==> src/rtl/wb_exception_unit.sv <==
`default_nettype none
// ============================================================================
// Module      : wb_exception_unit
// Description : Writeback-stage register-file port plus exception
//               entry/flush/redirect/return sequencer.
// Revision    : 1.0 - initial release
// ============================================================================
module wb_exception_unit #(
  parameter logic [31:0] EXC_VECTOR   = 32'h0000_2000,
  parameter int unsigned FLUSH_CYCLES = 4
) (
  input  logic        clock,
  input  logic        reset,
  input  logic [31:0] wb_result,
  input  logic [31:0] wb_read_data,
  input  logic [4:0]  wb_rd,
  input  logic        wb_mem_to_reg,
  input  logic        wb_reg_write,
  input  logic        wb_exception,
  input  logic [31:0] wb_faulty_address,
  input  logic [31:0] wb_pc,
  input  logic        iret,
  output logic        rf_we,
  output logic [4:0]  rf_waddr,
  output logic [31:0] rf_wdata,
  output logic        flush,
  output logic        wait_inst,
  output logic        redirect_valid,
  output logic [31:0] redirect_pc,
  output logic [31:0] rm0_epc,
  output logic [31:0] rm1_fault_addr,
  output logic        supervisor,
  output logic        double_fault
);

  localparam logic [2:0] ST_IDLE     = 3'd0;
  localparam logic [2:0] ST_FLUSH    = 3'd1;
  localparam logic [2:0] ST_REDIRECT = 3'd2;
  localparam logic [2:0] ST_HANDLER  = 3'd3;
  localparam logic [2:0] ST_RETURN   = 3'd4;

  // Counter is preloaded with FLUSH_CYCLES-1 so FLUSH lasts exactly FLUSH_CYCLES cycles.
  localparam logic [3:0] CNT_INIT = 4'(FLUSH_CYCLES - 1);

  logic [2:0]  state_q, state_d;
  logic [3:0]  cnt_q, cnt_d;
  logic [31:0] epc_q, epc_d;
  logic [31:0] fault_q, fault_d;
  logic        sup_q, sup_d;
  logic        dfault_q, dfault_d;

  always_comb begin
    state_d  = state_q;
    cnt_d    = cnt_q;
    epc_d    = epc_q;
    fault_d  = fault_q;
    sup_d    = sup_q;
    dfault_d = dfault_q;
    case (state_q)
      ST_IDLE: begin
        if (wb_exception) begin
          epc_d   = wb_pc;
          fault_d = wb_faulty_address;
          cnt_d   = CNT_INIT;
          state_d = ST_FLUSH;
        end
      end
      ST_FLUSH: begin
        if (cnt_q == 4'd0) begin
          state_d = ST_REDIRECT;
        end else begin
          cnt_d = cnt_q - 4'd1;
        end
      end
      ST_REDIRECT: begin
        sup_d   = 1'b1;
        state_d = ST_HANDLER;
      end
      ST_HANDLER: begin
        // A fault inside the handler keeps the original EPC so iret resumes the first fault.
        if (wb_exception) begin
          dfault_d = 1'b1;
          cnt_d    = CNT_INIT;
          state_d  = ST_FLUSH;
        end else if (iret) begin
          state_d = ST_RETURN;
        end
      end
      ST_RETURN: begin
        sup_d   = 1'b0;
        state_d = ST_IDLE;
      end
      default: state_d = ST_IDLE;
    endcase
  end

  always_ff @(posedge clock) begin
    if (reset) begin
      state_q  <= ST_IDLE;
      cnt_q    <= 4'd0;
      epc_q    <= 32'd0;
      fault_q  <= 32'd0;
      sup_q    <= 1'b0;
      dfault_q <= 1'b0;
    end else begin
      state_q  <= state_d;
      cnt_q    <= cnt_d;
      epc_q    <= epc_d;
      fault_q  <= fault_d;
      sup_q    <= sup_d;
      dfault_q <= dfault_d;
    end
  end

  assign rf_we = wb_reg_write && !wb_exception && (wb_rd != 5'd0) &&
                 ((state_q == ST_IDLE) || (state_q == ST_HANDLER));
  assign rf_waddr = wb_rd;
  assign rf_wdata = wb_mem_to_reg ? wb_read_data : wb_result;

  assign flush          = (state_q == ST_FLUSH) || (state_q == ST_RETURN);
  assign wait_inst      = (state_q == ST_FLUSH) || (state_q == ST_REDIRECT);
  assign redirect_valid = (state_q == ST_REDIRECT) || (state_q == ST_RETURN);
  assign redirect_pc    = (state_q == ST_REDIRECT) ? EXC_VECTOR :
                          (state_q == ST_RETURN)   ? epc_q      : 32'd0;

  assign rm0_epc        = epc_q;
  assign rm1_fault_addr = fault_q;
  assign supervisor     = sup_q;
  assign double_fault   = dfault_q;

endmodule
`default_nettype wire
==> config.mk <==
export PLATFORM = asap7
export DESIGN_NAME = wb_exception_unit
export DESIGN_NICKNAME = d
export VERILOG_FILES = /design/src/rtl/wb_exception_unit.sv
export SDC_FILE = /design/constraint.sdc
export NUM_CORES = 1
export LEC_CHECK = 0
export BUFFER_PORTS_ARGS = -buffer_cell BUFx2_ASAP7_75t_R
export CAP_MARGIN = 20
export CORE_UTILIZATION = 32
export CORNER = BC
export CTS_CLUSTER_SIZE = 10
export DETAILED_ROUTE_END_ITERATION = 8
export GPL_ROUTABILITY_DRIVEN = 1
export HOLD_SLACK_MARGIN = 12.0
export PLACE_DENSITY = 0.74
export SKIP_CTS_REPAIR_TIMING = 1
export SLEW_MARGIN = 10
export SYNTH_ARGS = -nofsm -noshare
export SYNTH_HDL_FRONTEND = slang
export SYNTH_SLANG_ARGS = --single-unit
==> constraint.sdc <==
# times in ps, capacitances in fF
create_clock -name clock -period 220 [get_ports clock]
set_clock_uncertainty 5 [all_clocks]
set_input_delay 66 -clock clock [delete_from_list [all_inputs] [get_ports clock]]
set_output_delay 66 -clock clock [all_outputs]
set_load 0.5 [all_outputs]
; ---- Yosys cells after proc, flatten, opt, wreduce, memory -nomap -nowiden
; Index checks and enable logic that the tools add are counted.
[classes]
add_sub_neg = 1
mul = 0
n_div = 0
n_lt_le_gt_ge = 0
eq_ne = 9
shifts = 0
n_mux = 12
bitwise_logic = 0
reduce_logical = 18
[op_table]
columns = op, count
row1 = two-way mux 32 bit, 3
row2 = two-way mux 3 bit, 4
row3 = case mux 3 bit (4 select lines), 1
row4 = two-way mux 4 bit, 2
row5 = case mux 4 bit (2 select lines), 1
row6 = equality test 3 x 2 -> 1 bit (second input constant), 2
row7 = inequality test 2 bit (second input constant), 3
row8 = AND reduction 3 bit, 2
row9 = nonzero test 5 bit, 1
row10 = zero test 4 bit, 1
row11 = logical OR 1 bit, 4
row12 = AND reduction 2 bit, 2
row13 = nonzero test 2 bit, 2
row14 = subtractor 4 x 1 -> 4 bit (second input constant), 1
row15 = equality test 3 x 1 -> 1 bit (second input constant), 1
row16 = equality test 3 bit (second input constant), 1
row17 = logical AND 1 bit, 3
row18 = zero test 3 bit, 1
row19 = inequality test 3 bit (second input constant), 1
row20 = inequality test 2 x 1 -> 1 bit (second input constant), 1
row21 = case mux 1 bit (2 select lines), 1
row22 = OR reduction 2 bit, 1
row23 = zero test 1 bit, 1
[word_totals]
regBits = 73
latch_bits = 0
ramBits = 0
romBits = 0
input_bits = 139
out_inout_bits = 139
word_cells = 46
n_memories = 0

; ---- Logic depth before layout (Yosys ltp)
; Gate-level depths: netlist of the first run.
[logic_depth]
word_depth = 4
mapped_depth = 5
depth_no_buf = 4

; ---- Worst setup path before layout of the first run
; No wires, ideal clock.
[synth_path]
kind = reg2out
from = reg state_q[2]
to = out redirect_pc[23]
arrival_time_ps = 130.5
required_ps = 149.0
setup_slack_ps = 18.5
path_stages_with_launch = 5
path_buffers = 2
path_cell_list = DFFHQNx1 INVx1 BUFx3 BUFx2 AND3x1
[synth_between]
elab_chain_cells = 3
elab_cells_between_ends = 4
classes_between = eq/ne: 2 / mux: 2
[synth_rtl]
columns = item, line
row1 = start: declaration, 45  ; logic [2:0] state_q, state_d;
row2 = start signal: assignment, 106  ; state_q <= state_d;
row3 = equality test 3 bit, 124  ; (state_q == ST_RETURN) ? epc_q : 32'd0;
row4 = two-way mux 32 bit, 124
row5 = two-way mux 32 bit *, 123  ; assign redirect_pc = (state_q == ST_REDIRECT) ? EXC_VECTOR :
row6 = end: declaration, 29  ; output logic [31:0] redirect_pc,
; Every way passes the cells marked *; elsewhere a longest branch is shown, timed or not.

; ---- Final worst setup path of the first run
[layout_path]
from = reg state_q[0]
to = out rf_we
[layout_between]
elab_chain_cells = 3
elab_cells_between_ends = 4
classes_between = eq/ne: 1 / reduce/logical: 3
[layout_rtl]
columns = item, line
row1 = equality test 3 x 2 -> 1 bit / zero test 3 bit (equally long branches), 116  ; ((state_q == ST_IDLE) || (state_q == ST_HANDLER));
row2 = logical OR 1 bit *, 116
row3 = logical AND 1 bit *, 115  ; assign rf_we = wb_reg_write && !wb_exception && (wb_rd != 5'd0) &&
row4 = end: declaration, 23  ; output logic rf_we,
; Marked as above.

==> summary.md, run 1 <==
| Metric | Value |
|---|---|
| Sink Count | 73 |
| Clk root buf | BUFx4 |
| H-tree levels | 3 |
| YS warnings | 1 |
| Nets | 893 |
| Post-synthesis simple-gate area fraction | 0.154 |
| Final worst setup slack | -28.0 ps |
| Most frequent cells in the layout | BUFx2, AO21x1, DFFHQNx1, INVx1, OA211x2 |
| First-pass GRT wire length | 2530 um |
| Final period util | 1.13 |
| Arr. time, crit path | 177 ps |
| R2R Setup Slk | 34 ps |
| Clk pin slew, worst setup/hold paths | 19 ps |
| Final Util | 0.482 |
| Maxcap violations | 0 |
| Global Route Usage Sum | 0.0855 |
| P&R area growth vs syn | 47.3% |
| Tot Pwr | 2.50 mW |
| CP Class | flop to output port |
| RR Endpoint | rm0_epc[15] |
| Yosys top cell area share | 0.381 |
| Io pins | 278 |
| DR pass1 iterations | 4 |
| Crit path capture type | output port |
| Final wirelength | 1740 um |
| RSZ-0062 raised after global routing | yes |
| Launch point of the critical path | state_q[0] |
| Post-synthesis adder-cell area fraction | 0 |
| Number of global-route vias before repair | 5,243 |
| Violations in the final reports | setup timing |
| Worst skew pair latency | 47 ps |
| Synth cell types | 28 |
| Worst Setup Start Kind | flop |
| Worst R2R Path Depth | 5 |
| Status | complete, but fails checks |
| DRT iter0 DRCs | 148 |
| Largest family of logic cells by synthesized area | compound AO/OA/AOI/OAI gates |
| Routed via count | 5,492 |
| Most common cell after layout, fill and taps aside | BUFx2 |
| Core Footprint | 171 um2 |
| Fraction of layout cells with a size suffix above 1 | 0.607 |
| Final setup viols | 36 |
| Max transition margin | 0.828 |
| Critical Path Fanout Max | 8 |
| DRC viols | 0 |
| CP required | 149 ps |
| Final Cell Area | 82.3 um2 |
| Ranking of synthesized cells by area | DFFHQNx1, AO21x1, OA211x2, AND2x2, AND3x1 |
| DP Area | 77.3 um2 |
| Vias per std cell | 6.42 |
| Routability Congestion | 0.585 |
| Chip Height | 15.2 um |
| Grt total ovfl | 0 |
| Max Freq | 4.03 GHz |
| Avg Synthesized Cell Area | 0.120 um2 |
| DIE AREA | 232 um2 |
| Pins over their slew limit | 0 |
| FP Rows | 48 |
| Power Density | 30,400 nW/um2 |
| Initial core utilization | 0.327 |
| Final Hold Viols | 0 |
| Die W | 15.2 um |
| Wirelength per Cell | 2.04 um |
| Routed Antenna Nets | 0 |
| Port buffer count | 277 |
| Synthesized cell area | 55.9 um2 |
| Register area share after synthesis | 0.381 |
| Largest net degree at the start of global routing | 31 |
| N_diodes | 0 |
| Final period demand of the worst path | 248 ps |
| Post-synthesis xor/xnor area fraction | 0.00313 |
| Register bit total from synthesis | 73 |
| Layout Cells excl Fill | 855 |
| Inserted Clock Buffers | 9 |
| Post-detail-place hpwl | 1350 um |
| Worst setup endpoint | rf_we |
| Leakage | 52.5 nW |
| CTS tree | done |
| Placed insts | 820 |
| VDD IR max | 0.00806 V |
| Hold Path Class | input port to flop |
| Complex-gate fraction of the synthesized area | 0.322 |
| RR Startpoint | state_q[0] |
| Largest area contributor in the netlist | DFFHQNx1 |
| Gate Count Post-Synth | 467 |
| TNS Setup | -856 ps |
| Syn_nets | 606 |
| Max Root-Sink Buffers | 2 |
| Worst-Margin Slew | 55.1 ps |
## metrics by stage
step	setup slack, ps	hold slack (ps)
after global placement	-2.96	38.5
after CTS	-40.1	20.9
after floorplan	18.5	36.9
final	-28.0	22.8
after detailed placement	-3.95	39.1
after global routing	-36.6	19.5
## worst min-delay path by stage
stage	startpoint	end	slack [ps]	depth (start not counted)
after floorplan	cnt_q[3]	cnt_q[3]	37	2
after detailed placement	cnt_q[3]	cnt_q[3]	39	2
final	reset	cnt_q[1]	23	2
after global routing	reset	state_q[1]	20	2
after global placement	cnt_q[3]	cnt_q[3]	39	2
after CTS	reset	cnt_q[1]	21	2
## power breakdown
group | switching [mW] | leakage (nW) | total, mW | internal (mW)
sequential | 0.0481 | 11.8 | 0.781 | 0.733
clock | 0.186 | 2.04 | 0.456 | 0.269
combinational | 0.555 | 38.6 | 1.26 | 0.709
total | 0.789 | 52.5 | 2.50 | 1.71
## synthesized netlist by cell type, drive strengths merged
cell type,count
AND2,39
AND3,37
AND4,4
AND5,1
AO21,100
AO211,1
AO22,1
AOI21,1
AOI211,2
BUF,47
DFFHQN,73
INV,75
NAND2,5
NOR2,3
NOR3,1
OA21,7
OA211,66
OR3,1
OR4,1
OR5,1
XNOR2,1
## metal layers
| layer | wire [um] | track usage |
|---|---|---|
| M5 | 118 | 0.0384 |
| M3 | 717 | 0.147 |
| M7 | 0 | 0 |
| M4 | 306 | 0.0593 |
| M2 | 601 | 0.179 |
| M6 | 0 | 0 |
## logic make-up (layout without fill, tap and decap cells)
kind of cell / after synthesis / in the layout
xor gates and xnor gates: 1 / 1
and+or+nand+nor: 93 / 94
AOI/OAI and AO/OA: 178 / 178
buffers and inverters: 122 / 413
DFF: 73 / 73
## layout make-up
type / instances / area, um2
multi-input combinational: 273 / 27.1
sequential: 73 / 21.3
clock inverter: 1 / 0.102
inverter: 75 / 3.38
tap: 96 / 2.80
fill: 886 / 88.4
timing repair buffer: 322 / 25.4
clock buffer: 15 / 2.25
## critical path, cell delays in order, from the launching register on
cell and delay (ps):
DFFHQNx2 50, BUFx6f 19, XNOR2x1 22, AND4x1 25, BUFx3 13
## state kept, by name (all words and copies together), names as in the netlist
signal          cells
state_q             3
rm0_epc            32
rm1_fault_addr     32
cnt_q               4
double_fault        1
supervisor          1
Note: power is estimated with default switching activity, not from simulation.
==> run 2: changes to the inputs <==
--- a/config.mk
+++ b/config.mk
@@ -15,6 +15,7 @@
 export HOLD_SLACK_MARGIN = 12.0
 export PLACE_DENSITY = 0.74
 export SKIP_CTS_REPAIR_TIMING = 1
+export SKIP_LAST_GASP = 1
 export SLEW_MARGIN = 10
 export SYNTH_ARGS = -nofsm -noshare
 export SYNTH_HDL_FRONTEND = slang
==> summary.md, run 2 (synthesis results as in run 1) <==
| Metric | Value |
|---|---|
| Status | complete, but fails checks |
| Violations in the final reports | setup timing |
| CP Class | flop to output port |
| Global Route Usage Sum | 0.0855 (unchanged) |
| Tot Pwr | 2.50 mW (about the same) |
| Chip Height | 15.2 um (unchanged) |
| Dpl ws | -3.95 ps (unchanged) |
| Post-detail-place hpwl | 1350 um (unchanged) |
| CP required | 149 ps (about the same) |
| Die W | 15.2 um (unchanged) |
| N_diodes | 0 (unchanged) |
| Fraction of layout cells with a size suffix above 1 | 0.607 (unchanged) |
| Clk pin slew, worst setup/hold paths | 19 ps (about the same) |
| RR Endpoint | rm0_epc[15] |
| Maxcap violations | 0 (unchanged) |
| Pins over their slew limit | 0 (unchanged) |
| P&R area growth vs syn | 47.1% |
| Number of global-route vias before repair | 5,243 (unchanged) |
| Hold Path Class | input port to flop |
| Final worst setup slack | -28.0 ps (+0.0550 ps) |
| Final period demand of the worst path | 248 ps (-0.0550 ps) |
| First-pass GRT wire length | 2530 um (unchanged) |
| Worst skew pair latency | 47 ps (about the same) |
| DR pass1 iterations | 4 (unchanged) |
| Routed via count | 5,511 (+0.35%) |
| CTS tree | done |
| Most common cell after layout, fill and taps aside | BUFx2 |
| Largest stage delay, worst path | 51 ps (about the same) |
| CP bufs+invs | 2 (unchanged) |
| Worst R2R Path Depth | 5 (unchanged) |
| RR Startpoint | state_q[0] |
| Largest net degree at the start of global routing | 31 (unchanged) |
| Worst-Margin Slew | 55.3 ps (+0.168 ps) |
| Power Density | 30,400 nW/um2 (+0.13%) |
| Worst Setup Start Kind | flop |
| DR WL M4 | 308 um (+0.65%) |
| DRC viols | 0 (unchanged) |
| RSZ-0062 raised after global routing | yes |
| Crit path capture type | output port |
| Grt total ovfl | 0 (unchanged) |
| Clk root buf | BUFx4 |
| Sink Count | 73 (unchanged) |
| VDD IR max | 0.00806 V (about the same) |
| Final setup viols | 36 (unchanged) |
| Final Hold Viols | 0 (unchanged) |
| Max Freq | 4.03 GHz (about the same) |
| Routed Antenna Nets | 0 (unchanged) |
| Hold Crit Start | reset |
| H-tree levels | 3 (unchanged) |
| WHS Endpoint | cnt_q[1] |
| Critical Path Fanout Max | 16 (+8) |
| Worst path slowest cell | DFFHQNx2 |
| Vias per std cell | 6.45 (+0.35%) |
| Most frequent cells in the layout | BUFx2, AO21x1, DFFHQNx1, INVx1, OA211x2 |
| Hold Path Stages | 2 (unchanged) |
| Final period util | 1.13 (about the same) |
| R2R Setup Slk | 35 ps (about the same) |
| Wirelength per Cell | 2.04 um (unchanged) |
| M3 WL | 718 um (+0.14%) |
| Max Root-Sink Buffers | 2 (unchanged) |
| Inserted Clock Buffers | 9 (unchanged) |
| Leakage | 52.1 nW (-0.63%) |
| Final wirelength | 1740 um (unchanged) |
| Core Footprint | 171 um2 (unchanged) |
| TNS Setup | -855 ps (+0.486 ps) |
| Arr. time, crit path | 177 ps (about the same) |
| Wl on M2 | 597 um (-0.67%) |
| Port buffer count | 277 (unchanged) |
| DIE AREA | 232 um2 (unchanged) |
| Nets | 893 (unchanged) |
| Max transition margin | 0.827 (about the same) |
| DRT iter0 DRCs | 149 (+0.68%) |
| Routability Congestion | 0.585 (unchanged) |
| Io pins | 278 (unchanged) |
| Initial core utilization | 0.327 (unchanged) |
| FP Rows | 48 (unchanged) |
| Delay-heaviest family, CP | flip-flops |
| Cell Chain, Critical Path | AND2x4, BUFx6f, AND3x1, BUFx2 |
[run 2: cell count changes in the layout (fill, tap and decap cells not counted)]
cell | previous run | this run
BUFx2 | 263 | 272
BUFx3 | 42 | 33
INVx2 | 2 | 3
INVx3 | 1 | 0
[run 2: through the flow]
step,instance area [um2],hold WS [ps],std cells,utilization
final,82.2,22.7,855,0.481
after global routing,82.2,19.5,855,0.481
after CTS,79.6,20.9,836,0.466
after detailed placement,77.3,39.1,820,0.453
after global placement,77.3,38.5,820,0.453
after floorplan,55.9,36.9,467,-
[run 2: report_power, final]
group | total (mW) | leakage [nW] | switching, mW | internal (mW)
combinational | 1.26 | 38.3 | 0.554 | 0.709
sequential | 0.781 | 11.8 | 0.0481 | 0.733
clock | 0.456 | 2.04 | 0.186 | 0.269
[run 2: per-layer routing]
metal,share of wire,vias up,global-route usage
M1,-,2158,-
M2,0.34,2711,0.179
M6,0,0,0
M4,0.18,151,0.0593
M7,0,-,0
M5,0.068,0,0.0384
M3,0.41,491,0.147
[run 2: worst register-to-register path, stage by stage (launching register included)]
cell	delay [ps]
DFFHQNx2	51
AND2x4	25
BUFx6f	21
NAND2x2	24
BUFx6f	24
OA211x2	26
[run 2: cell type report]
cell class	count	area (um2)
fill	882	88.6
multi-input combinational	273	27.1
timing repair buffer	322	25.3
sequential	73	21.3
inverter	75	3.37
tap	96	2.80
clock buffer	15	2.25
clock inverter	1	0.102
[run 2: how the worst max path moves through the flow]
stage | from | to | cells past startpoint
2_1_floorplan | state_q[2] | redirect_pc[23] | 4
3_3_place_gp | wb_mem_to_reg | rf_wdata[29] | 5
3_5_place_dp | wb_mem_to_reg | rf_wdata[23] | 5
4_1_cts | state_q[0] | flush | 5
5_1_grt | state_q[0] | rf_we | 4
6_report | state_q[0] | redirect_pc[18] | 4
==> run 3: changes to the inputs <==
--- a/config.mk
+++ b/config.mk
@@ -6,7 +6,7 @@
 export NUM_CORES = 1
 export LEC_CHECK = 0
 export BUFFER_PORTS_ARGS = -buffer_cell BUFx2_ASAP7_75t_R
-export CAP_MARGIN = 20
+export CAP_MARGIN = 30
 export CORE_UTILIZATION = 32
 export CORNER = BC
 export CTS_CLUSTER_SIZE = 10
@@ -14,7 +14,7 @@
 export GPL_ROUTABILITY_DRIVEN = 1
 export HOLD_SLACK_MARGIN = 12.0
 export PLACE_DENSITY = 0.74
-export SKIP_CTS_REPAIR_TIMING = 1
+export REMOVE_ABC_BUFFERS = 1
 export SKIP_LAST_GASP = 1
 export SLEW_MARGIN = 10
 export SYNTH_ARGS = -nofsm -noshare
==> summary.md, run 3 (synthesis results as in run 1) <==
| Metric | Value |
|---|---|
| DR pass1 iterations | 4 (unchanged) |
| Largest net degree at the start of global routing | 49 (+58%) |
| Number of global-route vias before repair | 4,974 (-5.1%) |
| Worst Setup Start Kind | flop |
| Max Root-Sink Buffers | 2 (unchanged) |
| Hold Path Class | input port to flop |
| Pins over their slew limit | 0 (unchanged) |
| Max transition margin | 0.733 (-0.0943) |
| Area of the multi-input gates | 27.8 um2 (+2.7%) |
| RR Startpoint | state_q[0] |
| Routed Antenna Nets | 0 (unchanged) |
| Final wirelength | 1760 um (+1.2%) |
| Fraction of layout cells with a size suffix above 1 | 0.608 (about the same) |
| Post-detail-place hpwl | 1300 um (-3.8%) |
| Worst skew pair latency | 47 ps (about the same) |
| Initial core utilization | 0.327 (unchanged) |
| Final setup viols | 43 (+19%) |
| Hold Buf Count CTS | 0 |
| Wirelength per Cell | 2.06 um (+1.1%) |
| Worst-Margin Slew | 85.5 ps (+30.2 ps) |
| Sw power | 0.816 mW (+3.5%) |
| Reg power frac | 0.319 (+0.006) |
| Crit path capture type | output port |
| Io pins | 278 (unchanged) |
| Final Hold Viols | 0 (unchanged) |
| P&R area growth vs syn | 47.1% (unchanged) |
| Nets | 894 (+0.11%) |
| Violations in the final reports | setup timing |
| Clk root buf | BUFx4 |
| DRC viols | 0 (unchanged) |
| Vias per std cell | 6.38 (-1.1%) |
| Sw frac | 0.334 (+0.0185) |
| Routed via count | 5,457 (-0.98%) |
| N_diodes | 0 (unchanged) |
| TNS Setup | -626 ps (+230 ps) |
| Tot Pwr | 2.44 mW (-2.2%) |
| Comb power frac | 0.527 (+0.022) |
| Most frequent cells in the layout | BUFx2, AO21x1, DFFHQNx1, INVx1, OA211x2 |
| Internal power | 1.63 mW (-4.9%) |
| Die W | 15.2 um (unchanged) |
| Final worst setup slack | -22.7 ps (+5.22 ps) |
| FF/Latch Area | 21.3 um2 (unchanged) |
| Final period util | 1.10 (-0.0237) |
| First-pass GRT wire length | 2510 um (-0.79%) |
| Clock power share | 0.154 (-0.028) |
| Final Util | 0.481 (unchanged) |
| Arr. time, crit path | 172 ps (-5 ps) |
| Port buffer count | 277 (unchanged) |
| Inserted Clock Buffers | 9 (unchanged) |
| Hold Slack | 22.9 ps (+0.186 ps) |
| Layout Cells excl Fill | 856 (+0.12%) |
| Global Route Usage Sum | 0.0850 (-0.000416) |
| Most common cell after layout, fill and taps aside | BUFx2 |
| Final period demand of the worst path | 243 ps (-5.22 ps) |
| Grt total ovfl | 0 (unchanged) |
| Placed insts | 814 (-0.73%) |
| CTS tree | done |
| Maxcap violations | 0 (unchanged) |
| Chip Height | 15.2 um (unchanged) |
| Max Freq | 4.12 GHz (+2.1%) |
| Core Footprint | 171 um2 (unchanged) |
| VDD IR max | 0.00554 V (-31%) |
| CP Class | flop to output port |
| Status | complete, but fails checks |
| H-tree levels | 3 (unchanged) |
| FP Rows | 48 (unchanged) |
| Worst R2R Path Depth | 7 (+2) |
| Leakage | 53.2 nW (+2.0%) |
| Routability Congestion | 0.638 (+9.1%) |
| CP required | 149 ps (about the same) |
| Power Density | 29,700 nW/um2 (-2.2%) |
| Sink Count | 73 (unchanged) |
| Hold Path Stages | 2 (unchanged) |
| Launch point of the critical path | state_q[0] |
| RSZ-0062 raised after global routing | yes |
| Hold Crit Start | reset |
| Critical Path Fanout Max | 4 (-12) |
| DIE AREA | 232 um2 (unchanged) |
| Clk pin slew, worst setup/hold paths | 18 ps (about the same) |
| Fill cells | 898 (+1.8%) |
| DRT iter0 DRCs | 130 (-13%) |
-- run 3: critical path, stage by stage, from the launching register on --
cell and delay (ps):
DFFHQNx2 50, BUFx6f 18, XNOR2x1 19, AND4x1 24, BUFx3 13
-- run 3: layer usage --
layer  vias up  track usage  wire length, um
M7           -            0                0
M6           0            0                0
M5           0       0.0372              120
M4         124       0.0589              310
M3         478        0.150              753
M2        2690        0.176              579
M1        2165            -                -
-- run 3: cell type report --
| cell class | count | area share |
|---|---|---|
| timing repair buffer | 318 | 0.305 |
| inverter | 75 | 0.0408 |
| multi-input combinational | 278 | 0.338 |
| clock inverter | 5 | 0.00532 |
| tap | 96 | 0.0341 |
| clock buffer | 11 | 0.0174 |
| sequential | 73 | 0.259 |
-- run 3: stage by stage --
stage / worst slack, ps / instance area (um2)
after floorplan: -44.7 / 51.4
after global placement: 2.95 / 76.6
after detailed placement: 2.28 / 76.6
after CTS: -24.2 / 80.6
after global routing: -30.3 / 82.2
final: -22.7 / 82.2
-- run 3: timing repair --
action / 4_1_cts / 5_1_grt
setup buffers: 14 / 3
cloned: 3 / 6
gates resized for setup: 16 / 36
endpoints found under the setup margin: 36 / 57
pin swaps: 4 / 6
-- run 3: worst paths after layout --
check / endpoint / slack (ps)
max reg2reg: rm1_fault_addr[4] / 17
min reg2reg: cnt_q[3] / 39
min: state_q[1] / 23
max: rf_we / -23
-- run 3: power groups by stage --
| stage | sequential [mW] | combinational, mW | clock, mW |
|---|---|---|---|
| final | 0.780 | 1.29 | 0.376 |
| after global routing | 0.786 | 1.34 | 0.397 |
| after CTS | 0.778 | 1.24 | 0.382 |
| after detailed placement | 0.798 | 1.11 | 0 |
| after global placement | 0.797 | 1.10 | 0 |
| after floorplan | 0.812 | 0.718 | 0 |
